## config.mk

```make
export PLATFORM = ihp-sg13g2
export DESIGN_NAME = branch_sched
export DESIGN_NICKNAME = d
export VERILOG_FILES = /design/src/rtl/branch_sched.sv
export SDC_FILE = /design/constraint.sdc
export NUM_CORES = 1
export LEC_CHECK = 0
export ABC_CLOCK_PERIOD_IN_PS = 2100
export BUFFER_PORTS_ARGS = -buffer_cell sg13g2_buf_4
export CAP_MARGIN = 20
export CORE_UTILIZATION = 59
export CTS_CLUSTER_SIZE = 8
export DETAILED_ROUTE_END_ITERATION = 10
export PLACE_DENSITY = 0.82
export SYNTH_ARGS = -nofsm -noshare
export SYNTH_HDL_FRONTEND = slang
export SYNTH_SLANG_ARGS = --single-unit
```

## constraint.sdc

```tcl
create_clock -name clk -period 2.1 [get_ports clk]
set_clock_uncertainty 0.2 [all_clocks]
set_input_delay 0.315 -clock clk [delete_from_list [all_inputs] [get_ports clk]]
set_output_delay 0.315 -clock clk [all_outputs]
set_load 0.03 [all_outputs]
```

## src/rtl/branch_sched.sv

```systemverilog
// In-order branch scheduler: circular queue with CDB wakeup, issues one branch at a time.
// Optional macro BRANCH_SCHED_CDB_BYPASS_EN lets a head woken by the CDB this cycle issue immediately.
module branch_sched #(
  parameter int XLEN   = 32,  // matches core_pkg::XLEN
  parameter int PHYS_W = 6,   // matches core_pkg::LOG2_PREGS
  parameter int DEPTH  = 4
) (
  input  logic                      clk,
  input  logic                      reset,
  input  logic                      flush,
  input  logic                      dispatch_valid,
  output logic                      dispatch_ready,
  input  logic [11:0]               dispatch_op,
  input  logic [PHYS_W-1:0]         dispatch_dst_tag,
  input  logic [PHYS_W-1:0]         dispatch_src1_tag,
  input  logic                      dispatch_src1_rdy,
  input  logic [XLEN-1:0]           dispatch_src1_val,
  input  logic [XLEN-1:0]           dispatch_pc,
  input  logic [XLEN-1:0]           dispatch_imm,
  input  logic [5:0]                dispatch_rob_tag,
  input  logic                      cdb_valid,
  input  logic [PHYS_W-1:0]         cdb_tag,
  input  logic [XLEN-1:0]           cdb_value,
  input  logic                      branch_mispredict,
  output logic                      issue_valid,
  output logic [11:0]               issue_op,
  output logic [PHYS_W-1:0]         issue_dst_tag,
  output logic [XLEN-1:0]           issue_src1_val,
  output logic [XLEN-1:0]           issue_pc,
  output logic [XLEN-1:0]           issue_imm,
  output logic [5:0]                issue_rob_tag,
  output logic [$clog2(DEPTH):0]    occupancy
);

  localparam int PTR_W = $clog2(DEPTH);
  localparam int CNT_W = PTR_W + 1;

  typedef enum logic [1:0] {IDLE, ISSUED, RESOLVE} state_t;

  state_t state_reg, state_next;
  logic [PTR_W-1:0] head_reg, tail_reg;
  logic [CNT_W-1:0] count_reg, count_next;

  logic [11:0]       ent_op  [DEPTH];
  logic [PHYS_W-1:0] ent_dst [DEPTH];
  logic [PHYS_W-1:0] ent_tag [DEPTH];
  logic              ent_rdy [DEPTH];
  logic [XLEN-1:0]   ent_val [DEPTH];
  logic [XLEN-1:0]   ent_pc  [DEPTH];
  logic [XLEN-1:0]   ent_imm [DEPTH];
  logic [5:0]        ent_rob [DEPTH];

  logic [DEPTH-1:0] cdb_hit;
  logic             head_ready;
  logic [XLEN-1:0]  head_val;
  logic             can_issue, mispredict_clear, push, pop;

  generate
    for (genvar gi = 0; gi < DEPTH; gi++) begin : g_wake
      assign cdb_hit[gi] = cdb_valid && !ent_rdy[gi] && (ent_tag[gi] == cdb_tag);
    end
  endgenerate

  assign dispatch_ready = (count_reg < CNT_W'(DEPTH));
  assign occupancy      = count_reg;

  always_comb begin
    head_ready = ent_rdy[head_reg];
    head_val   = ent_val[head_reg];
`ifdef BRANCH_SCHED_CDB_BYPASS_EN
    if (cdb_hit[head_reg]) begin
      head_ready = 1'b1;
      head_val   = cdb_value;
    end
`endif
  end

  always_comb begin
    mispredict_clear = (state_reg == RESOLVE) && branch_mispredict;
    can_issue = (count_reg != '0) && head_ready &&
                ((state_reg == IDLE) || ((state_reg == RESOLVE) && !branch_mispredict));
    push = dispatch_valid && dispatch_ready && !flush && !mispredict_clear;
    pop  = can_issue && !flush;

    count_next = count_reg;
    if (push && !pop)      count_next = count_reg + 1'b1;
    else if (pop && !push) count_next = count_reg - 1'b1;

    state_next = state_reg;
    case (state_reg)
      IDLE:    state_next = can_issue ? ISSUED : IDLE;
      ISSUED:  state_next = RESOLVE;
      RESOLVE: state_next = can_issue ? ISSUED : IDLE;
      default: state_next = IDLE;
    endcase
    if (flush) state_next = IDLE;
  end

  always_ff @(posedge clk) begin
    if (reset) begin
      state_reg      <= IDLE;
      head_reg       <= '0;
      tail_reg       <= '0;
      count_reg      <= '0;
      issue_valid    <= 1'b0;
      issue_op       <= '0;
      issue_dst_tag  <= '0;
      issue_src1_val <= '0;
      issue_pc       <= '0;
      issue_imm      <= '0;
      issue_rob_tag  <= '0;
    end else if (flush) begin
      state_reg   <= IDLE;
      head_reg    <= '0;
      tail_reg    <= '0;
      count_reg   <= '0;
      issue_valid <= 1'b0;
    end else if (mispredict_clear) begin
      // Everything queued is younger than the mispredicted branch.
      state_reg   <= IDLE;
      tail_reg    <= head_reg;
      count_reg   <= '0;
      issue_valid <= 1'b0;
    end else begin
      state_reg   <= state_next;
      count_reg   <= count_next;
      issue_valid <= pop;
      if (push) tail_reg <= tail_reg + 1'b1;
      if (pop) begin
        head_reg       <= head_reg + 1'b1;
        issue_op       <= ent_op[head_reg];
        issue_dst_tag  <= ent_dst[head_reg];
        issue_src1_val <= head_val;
        issue_pc       <= ent_pc[head_reg];
        issue_imm      <= ent_imm[head_reg];
        issue_rob_tag  <= ent_rob[head_reg];
      end
    end
  end

  // Entry storage; stale contents of invalid slots are never observed.
  always_ff @(posedge clk) begin
    for (int i = 0; i < DEPTH; i++) begin
      if (push && (tail_reg == PTR_W'(i))) begin
        ent_op[i]  <= dispatch_op;
        ent_dst[i] <= dispatch_dst_tag;
        ent_tag[i] <= dispatch_src1_tag;
        ent_pc[i]  <= dispatch_pc;
        ent_imm[i] <= dispatch_imm;
        ent_rob[i] <= dispatch_rob_tag;
        if (cdb_valid && (cdb_tag == dispatch_src1_tag)) begin
          ent_rdy[i] <= 1'b1;
          ent_val[i] <= cdb_value;
        end else begin
          ent_rdy[i] <= dispatch_src1_rdy;
          ent_val[i] <= dispatch_src1_val;
        end
      end else if (cdb_hit[i]) begin
        ent_rdy[i] <= 1'b1;
        ent_val[i] <= cdb_value;
      end
    end
  end

endmodule

```

==> impl_summary.md, run 1 <==
Global route
Global routing finished with a remaining overflow of 0. In the global route stage, overall resource usage came out at 0.126. The global-route wire length before repair is 167000 um. The number of antenna violations at the first check in global routing was 0. The number of global-route vias before repair was 21.9k.

The largest net degree at the start of global routing is 17.

STA
Setup repair after global routing could not meet its margin everywhere. On the final layout, the worst hold slack is 0.0578 ns. At the pin with the least slew margin, the transition time is 0.617 ns.

The ratio of final minimum period to clock period is 0.958. The count of final max-slew check failures is 0. The worst slew slack as a fraction of its limit is 0.754. The clock period could shrink to 2.01 ns.

The number of max-fanout violations in the final report was 1. The upper clock frequency limit is 0.497 GHz. The number of hold violations in the final report is 0. The setup violation total in the final timing report is 0.

Routing
The residual antenna-violating net count after detailed routing is 0. The total wire length is 110000 um. The number of vias after detailed routing is 20.6k. The detailed router finished its first iteration with 1286 violations. After detailed routing, the number of remaining DRC violations is 0. Dividing the detail-routed wire length by the instance count gives 32.6 um.

In the routed layout, each cell is associated on average with a via count of 6.09. The number of iterations in the first detailed-routing pass is 5.

Synthesis
The average instance in the mapped netlist occupies 25.0 um2. The Yosys warning count is 1. The number of register bits inferred by synthesis is 640. Summing every instance area after synthesis gives 53500 um2.

In this run, distinct cell masters in the synthesized netlist total 31. The most used flip-flop cell after synthesis is sg13g2_dfrbpq_1. The cell count after synthesis came out at 2135. The share of the Yosys chip area taken by registers is 0.586.

Critical path
Traced cell by cell, the critical path runs through dlygate4sd3_1 > buf_4 > xnor2_1 > nand4_1 > nor4_2 > buf_4 > mux2_1 > buf_8 > a221oi_1. The endpoint kind of the worst setup timing path is a flop. The maximum fanout count along the critical path is 8. The stage delay of the slowest cell on the critical path is 0.35 ns.

The critical path contains buffers and inverters numbering 4 combined. The largest individual stage delay along the critical path comes from the cell sg13g2_dlygate4sd3_1. The most repeated library cell on the critical path is sg13g2_buf_4.

Data on the critical path is required at its endpoint by 2.09 ns. The critical path arrival is 2.00 ns. The classification of the worst setup path is in -> reg.

STA classifies the critical path startpoint as an input port. The gate family responsible for the most delay along the worst path is buffers and inverters.

Finish
Of the cells placed in the final design, the portion with a size suffix greater than 1 is 0.148. The post-layout instance count excluding filler cells is 3373. Relative to the synthesized area, the layout overhead comes to 27.9%. The total inserted antenna cells is 0. The largest registers in the layout are ent_imm: 128 flops, ent_pc: 128 flops, ent_val: 128 flops. The net total in the final layout is 3546.

Clocking
The clock transition time at the flip-flop clock pins of the worst setup and hold paths is 0.03 ns. In this run the number of H-tree levels came out at 4. The clock net in this run drives a total of 640 sinks. TritonCTS built the clock tree. Buffers inserted during clock tree synthesis total 97. The maximum clock insertion buffer count is 3. The clock insertion delay at the later pin of the skew report is 0.34 ns. The cell at the root of the clock tree is sg13g2_buf_16.

Power and ir drop
The internal power contribution is 26.8 mW. Of the total power, the clock network draws 0.320. For this design the ratio of total power to cell area is 468 nW/um2.

The worst ir drop on vdd is 24.5 mV. The sequential power share is 0.601. Summing internal, switching and leakage power gives 32.0 mW.

The fraction of power spent switching nets is 0.163. The share of total power dissipated in combinational logic is 0.079. Summed over all nets, the switching power comes to 5.21 mW. The static leakage is 1950 nW.

Placement
The placer congestion estimate is 0.535. The number of placed instances with taps included is 3145. The count of buffers inserted at the top-level ports is 295.

Detailed placement finished with a half-perimeter wire length of 81500 um.

Floorplan
The number of tap cells added at floorplan is 0. After floorplanning, the core was sized to cover 89700 um2. The floorplan has 79 rows. The die is 336 um wide. 296 I/O pins were placed. The initial utilization of the core area, before any placement, comes to 0.596. The height of the die is 336 um. The die covers 113000 um2.

Status
The flow ran to the end, but the final reports show violations. The final reports fail on fanout limit.

Hold path
The kind of path behind the tightest hold check is in -> reg.

Job
The number of maximum-capacitance violations is 0.
## cell usage in the layout (no fill, tap or decap)
cell type / instances
sg13g2_and2_1: 5
sg13g2_nor4_2: 1
sg13g2_xor2_1: 16
sg13g2_a21oi_1: 127
sg13g2_and3_1: 2
sg13g2_xnor2_1: 20
sg13g2_and4_1: 2
sg13g2_mux2_1: 380
sg13g2_nand4_1: 5
sg13g2_buf_4: 306
sg13g2_nor2b_1: 8
sg13g2_a221oi_1: 129
sg13g2_nor2_1: 11
sg13g2_nand3b_1: 1
sg13g2_buf_16: 97
sg13g2_inv_2: 1
sg13g2_dfrbpq_1: 640
sg13g2_tiehi: 640
sg13g2_dlygate4sd3_1: 131
sg13g2_nor3_1: 133
sg13g2_buf_1: 177
sg13g2_and4_2: 2
sg13g2_or3_1: 2
sg13g2_nor4_1: 5
sg13g2_buf_2: 63
sg13g2_nand2_1: 245
sg13g2_o21ai_1: 2
sg13g2_nand3_1: 3
sg13g2_nor2b_2: 3
sg13g2_inv_1: 68
sg13g2_mux4_1: 121
sg13g2_nand2_2: 2
sg13g2_buf_8: 25
## repair_timing
item / CTS / global route
gates resized for setup: 0 / 5
hold endpoints to repair: 423 / 7
hold buffers: 125 / 6
setup endpoints to repair: 0 / 62
setup buffers: 0 / 0
## stage by stage
step	util	setup slack, ns	TNS [ns]	area, um2
final	0.762	0.0888	0	68400
after global routing	0.762	-0.00874	-0.0115	68400
after CTS	0.761	0.0652	0	68300
after detailed placement	0.689	-0.0678	-0.515	61800
after global placement	0.689	0.0780	0	61800
after floorplan	-	0.461	0	58100
## power by group through the flow
| stage | Combinational, mW | Sequential (mW) | Clock, mW |
|---|---|---|---|
| after floorplan | 1.65 | 19.1 | 0 |
| after global placement | 2.18 | 19.3 | 0 |
| after detailed placement | 2.26 | 19.3 | 0 |
| after CTS | 2.46 | 19.2 | 10.3 |
| after global routing | 2.73 | 19.3 | 10.7 |
| final | 2.52 | 19.2 | 10.2 |
## path summary, 6_finish.rpt
check	from	endpoint	slack, ns	cells after the start
worst min-delay path	cdb_value[3]	ent_val[2][3]	0.06	3
worst min register to register	state_reg[1]	state_reg[1]	0.09	1
worst max register to register	state_reg[0]	ent_val[1][23]	0.16	9
worst max-delay path	dispatch_src1_tag[4]	ent_val[2][31]	0.09	9
## metal layers
layer | share of wire | routed length (um) | up-vias | GRT usage
Metal4 | 0.034 | 3700 | 14 | 0.00300
Metal3 | 0.42 | 46700 | 618 | 0.193
Metal2 | 0.54 | 59500 | 9635 | 0.320
Metal1 | - | - | 10288 | -
Metal5 | 0.00058 | 64 | - | 0
## kinds of logic (layout without fill, tap and decap cells)
kind of cell | Yosys count | in the layout | share of synthesized area
flops | 640 | 640 | 0.586
simple gates | 430 | 430 | 0.0657
other cells | 1 | 640 | 0.000136
compound gates | 258 | 258 | 0.0569
xor+xnor | 36 | 36 | 0.00977
buf+inv | 269 | 868 | 0.0658
mux | 501 | 501 | 0.215
## synth_stat cells, types with 3 or more instances
cell type | n | area [um2]
sg13g2_nand2_1 | 245 | 1780
sg13g2_buf_2 | 57 | 517
sg13g2_xor2_1 | 16 | 232
sg13g2_buf_1 | 40 | 290
sg13g2_mux2_1 | 380 | 6890
sg13g2_a221oi_1 | 129 | 1870
sg13g2_buf_8 | 72 | 1700
sg13g2_a21oi_1 | 127 | 1150
sg13g2_nand3_1 | 3 | 27.2
sg13g2_nand4_1 | 5 | 54.4
sg13g2_buf_4 | 25 | 363
sg13g2_and2_1 | 5 | 45.4
sg13g2_mux4_1 | 121 | 4610
sg13g2_nor2_1 | 11 | 79.8
sg13g2_xnor2_1 | 20 | 290
sg13g2_nor2b_1 | 8 | 72.6
sg13g2_nor4_1 | 6 | 65.3
sg13g2_inv_1 | 68 | 370
sg13g2_buf_16 | 6 | 272
sg13g2_dfrbpq_1 | 640 | 31400
sg13g2_nor2b_2 | 3 | 38.1
sg13g2_nor3_1 | 133 | 1210
## cell type report
class	count	area (um2)
repair buffers	702	9030
clock buffers	97	4400
flip-flops and latches	640	31400
tie cells	640	4640
fillers	3164	21300
inverters	69	377
multi-input cells	1225	18600
## worst min-delay path, delay by kind of cell
kind | cells | cell delay [ns]
AO/OA/AOI/OAI | 1 | 0.09
buffers and inverters | 2 | 0.15
(Power assumes the default switching activity.)
==> run 2, diff against run 1 <==
Settings changed: MAX_ROUTING_LAYER set to Metal4, REMOVE_ABC_BUFFERS set to 1.
==> run 2 against run 1 <==
The run still ends with fanout limit unresolved; via count rose by 1.4%; die area did not move; non-clock buffer count rose by 28; largest power group unchanged; sequential cell count did not move; highest routed layer is now Metal4; core utilization rose by 0.40 points.
==> impl_summary.md, run 2 (synthesized netlist as in run 1, its figures left out) <==
Floorplan
The area of the die is 113000 um2 (unchanged). The area of the placeable core is 89700 um2 (unchanged). The number of tap cells added at floorplan is 0 (unchanged). The floorplan row count is 79 (unchanged). The number of primary I/O pins came to 296 (unchanged).

The height of the die came to 336 um (unchanged). The die width was 336 um (unchanged). The initial core utilization is 0.596 (unchanged).

STA
The number of hold violations in the final report was 0 (unchanged). The number of max-fanout violations in the final report is 1 (unchanged). The count of final max-slew check failures came to 0 (unchanged). Setup repair after global routing missed its margin: false (was true). The slew at the pin closest to its max-slew limit is 0.371 ns (was 0.617 ns). The setup violation total in the final timing report is 0 (unchanged).

The upper clock frequency limit came to 0.492 GHz (was 0.497 GHz). The worst slew slack as a fraction of its limit is 0.852 (was 0.754). The minimum setup slack in the final design is 0.0664 ns (was 0.0888 ns). The time the worst path needs with I/O delays and setup is 2.03 ns (was 2.01 ns). The ratio of final minimum period to clock period is 0.968 (was 0.958).

Finish
Registers with the most flip-flops: ent_imm: 128 flops, ent_pc: 128 flops, ent_val: 128 flops (unchanged). The net total in the final layout is 3574 (was 3546). Top library cells by usage in the layout, fill and taps aside: 640 x sg13g2_dfrbpq_1, 640 x sg13g2_tiehi, 380 x sg13g2_mux2_1, 310 x sg13g2_buf_4, 245 x sg13g2_nand2_1 (was 640 x sg13g2_dfrbpq_1, 640 x sg13g2_tiehi, 380 x sg13g2_mux2_1, 306 x sg13g2_buf_4, 245 x sg13g2_nand2_1). The fraction of final layout cells with drive strength greater than 1 came to 0.146 (was 0.148). The total inserted antenna cells came to 0 (unchanged). The layout-stage area growth over the synthesis result is 28.6% (was 27.9%). The final core utilization is 0.766 (was 0.762).

Hold path
The endpoint of the worst hold-timing path is ent_val[0][11] (was ent_val[2][3]). The kind of path behind the tightest hold check was in -> reg (unchanged). The number of cells on the worst hold path is 3 (unchanged). The beginning of the worst hold path is dispatch_src1_val[11] (was cdb_value[3]).

Status
Violated checks: fanout limit (unchanged). Result of the run: complete, but fails checks (unchanged).

Critical path
Critical path cell sequence: dlygate4sd3_1 > buf_4 > nor2b_2 > and4_2 > nor2b_2 > buf_2 > buf_2 > buf_1 > nor3_1 > a221oi_1 (was dlygate4sd3_1 > buf_4 > xnor2_1 > nand4_1 > nor4_2 > buf_4 > mux2_1 > buf_8 > a221oi_1). The maximum fanout count along the critical path is 8 (unchanged). The classification of the worst setup path is in -> reg (unchanged). The reg-to-reg critical path endpoint is ent_val[1][29] (was ent_val[1][23]). The sort of element at the start of the critical path is an input port (unchanged). The critical path arrival is 2.02 ns (was 2.00 ns).

The total buffers and inverters traversed by the critical path is 5 (was 4). The worst-path cell with the longest stage delay is sg13g2_dlygate4sd3_1 (unchanged). The endpoint kind of the worst setup timing path is a flop (unchanged).

The depth of the worst register-to-register path is 8 (was 9). The reg-to-reg startpoint is state_reg[0] (unchanged). The critical path data required time is 2.09 ns (about the same). The slack of the worst reg-to-reg path came to 0.25 ns (was 0.16 ns).

The gate family responsible for the most delay along the worst path is buffers and inverters (unchanged). The stage delay of the slowest cell on the critical path is 0.37 ns (was 0.35 ns).

Routing
The number of DRC markers after the initial detailed-route iteration is 1377 (was 1286). The detailed-route wire length per cell is 32.9 um (was 32.6 um). The DRC violation count after routing came to 0 (unchanged). The residual antenna-violating net count after detailed routing is 0 (unchanged). The total wire length is 112000 um (was 110000 um). The number of iterations in the first detailed-routing pass is 5 (unchanged). The via-per-instance ratio is 6.13 (was 6.09). The number of vias after detailed routing came to 20.9k (was 20.6k).

Power and ir drop
The worst ir drop on vdd is 5.81 mV (was 24.5 mV). The power density over the cells is 466 nW/um2 (was 468 nW/um2). The static leakage is 1940 nW (was 1950 nW).

Global route
The number of global-route vias before repair is 22.2k (was 21.9k). The number of antenna violations at the first check in global routing is 0 (unchanged). The overflow left after global routing is 0 (unchanged). The largest net degree at the start of global routing was 17 (unchanged). The global-route total usage across every layer is 0.178 (was 0.126). The global-route wire length before repair is 170000 um (was 167000 um).

Placement
The count of buffers inserted at the top-level ports is 295 (unchanged). The placer congestion estimate is 0.687 (was 0.535). The pre-CTS worst setup slack is 0.0760 ns (was -0.0678 ns). The placed wire-length estimate after detailed placement is 80300 um (was 81500 um).

Clocking
The number of buffers inserted during clock tree synthesis is 97 (unchanged). The clock transition time at the flip-flop clock pins of the worst setup and hold paths is 0.02 ns (was 0.03 ns). The deepest level of the CTS H-tree is 4 (unchanged).

The maximum clock insertion buffer count is 3 (unchanged). The CTS tree is built (unchanged). The cell at the root of the clock tree is sg13g2_buf_16 (unchanged). The clock insertion delay at the later pin of the skew report is 0.33 ns (was 0.34 ns). The clock net sink count was 640 (unchanged).

Job
The number of maximum-capacitance violations is 0 (unchanged).
run 2: cell types whose count changed in the layout (fill, tap and decap cells not counted), sizes merged:
cell         change
dlygate4sd3     +15
buf             +13
run 2: layout make-up:
cell class                 count  area (um2)
inverter                      69         377
clock buffer                  97        4400
fill                        3074       21000
multi-input combinational   1225       18600
timing repair buffer         730        9390
sequential                   640       31400
tie                          640        4640
run 2: report_power, final:
| part | internal [mW] | switching [mW] | total (mW) |
|---|---|---|---|
| combinational | 1.47 | 1.11 | 2.58 |
| sequential | 18.6 | 0.622 | 19.2 |
| clock | 6.71 | 3.55 | 10.3 |
run 2: repair_timing:
| action | 4_1_cts | 5_1_grt |
|---|---|---|
| gates resized for setup | 0 | 5 |
| endpoints found under the setup margin | 0 | 1 |
| endpoints found under the hold margin | 452 | 0 |
| hold buffers | 147 | 0 |
| setup buffers | 0 | 6 |
run 2: worst max-delay path by stage:
stage / from / to / cells after the start
final: flush / ent_val[1][29] / 10
after global routing: dispatch_src1_tag[2] / ent_val[2][6] / 12
after CTS: dispatch_src1_tag[2] / ent_val[3][26] / 11
after detailed placement: dispatch_valid / ent_imm[1][3] / 8
after global placement: dispatch_valid / ent_imm[1][20] / 8
after floorplan: head_reg[0] / issue_dst_tag[0] / 3
run 2: per-stage QoR:
step | instances | TNS [ns] | area (um2) | hold slack, ns | total power, mW
finish | 3401 | 0 | 68800 | 0.0607 | 32.1
global route | 3401 | 0 | 68800 | 0.0164 | 32.8
CTS | 3396 | 0 | 68700 | 0.0000117 | 32.0
detailed placement | 3152 | 0 | 61900 | 0.0720 | 21.6
global placement | 3151 | 0 | 61900 | 0.0677 | 21.5
floorplan | 2574 | -845.30 | 55000 | 0.0505 | 20.8
run 2: tightest hold or removal path: cells and delay by family:
family | cells | cell delay [ns]
compound gates | 1 | 0.08
buf+inv | 2 | 0.15
run 2: layer usage:
metal	routed length, um	up-vias	global-route usage
Metal1	-	10322	-
Metal3	47100	583	0.194
Metal2	60300	9945	0.327
Metal4	4630	0	0.00746
Metal5	0	-	-
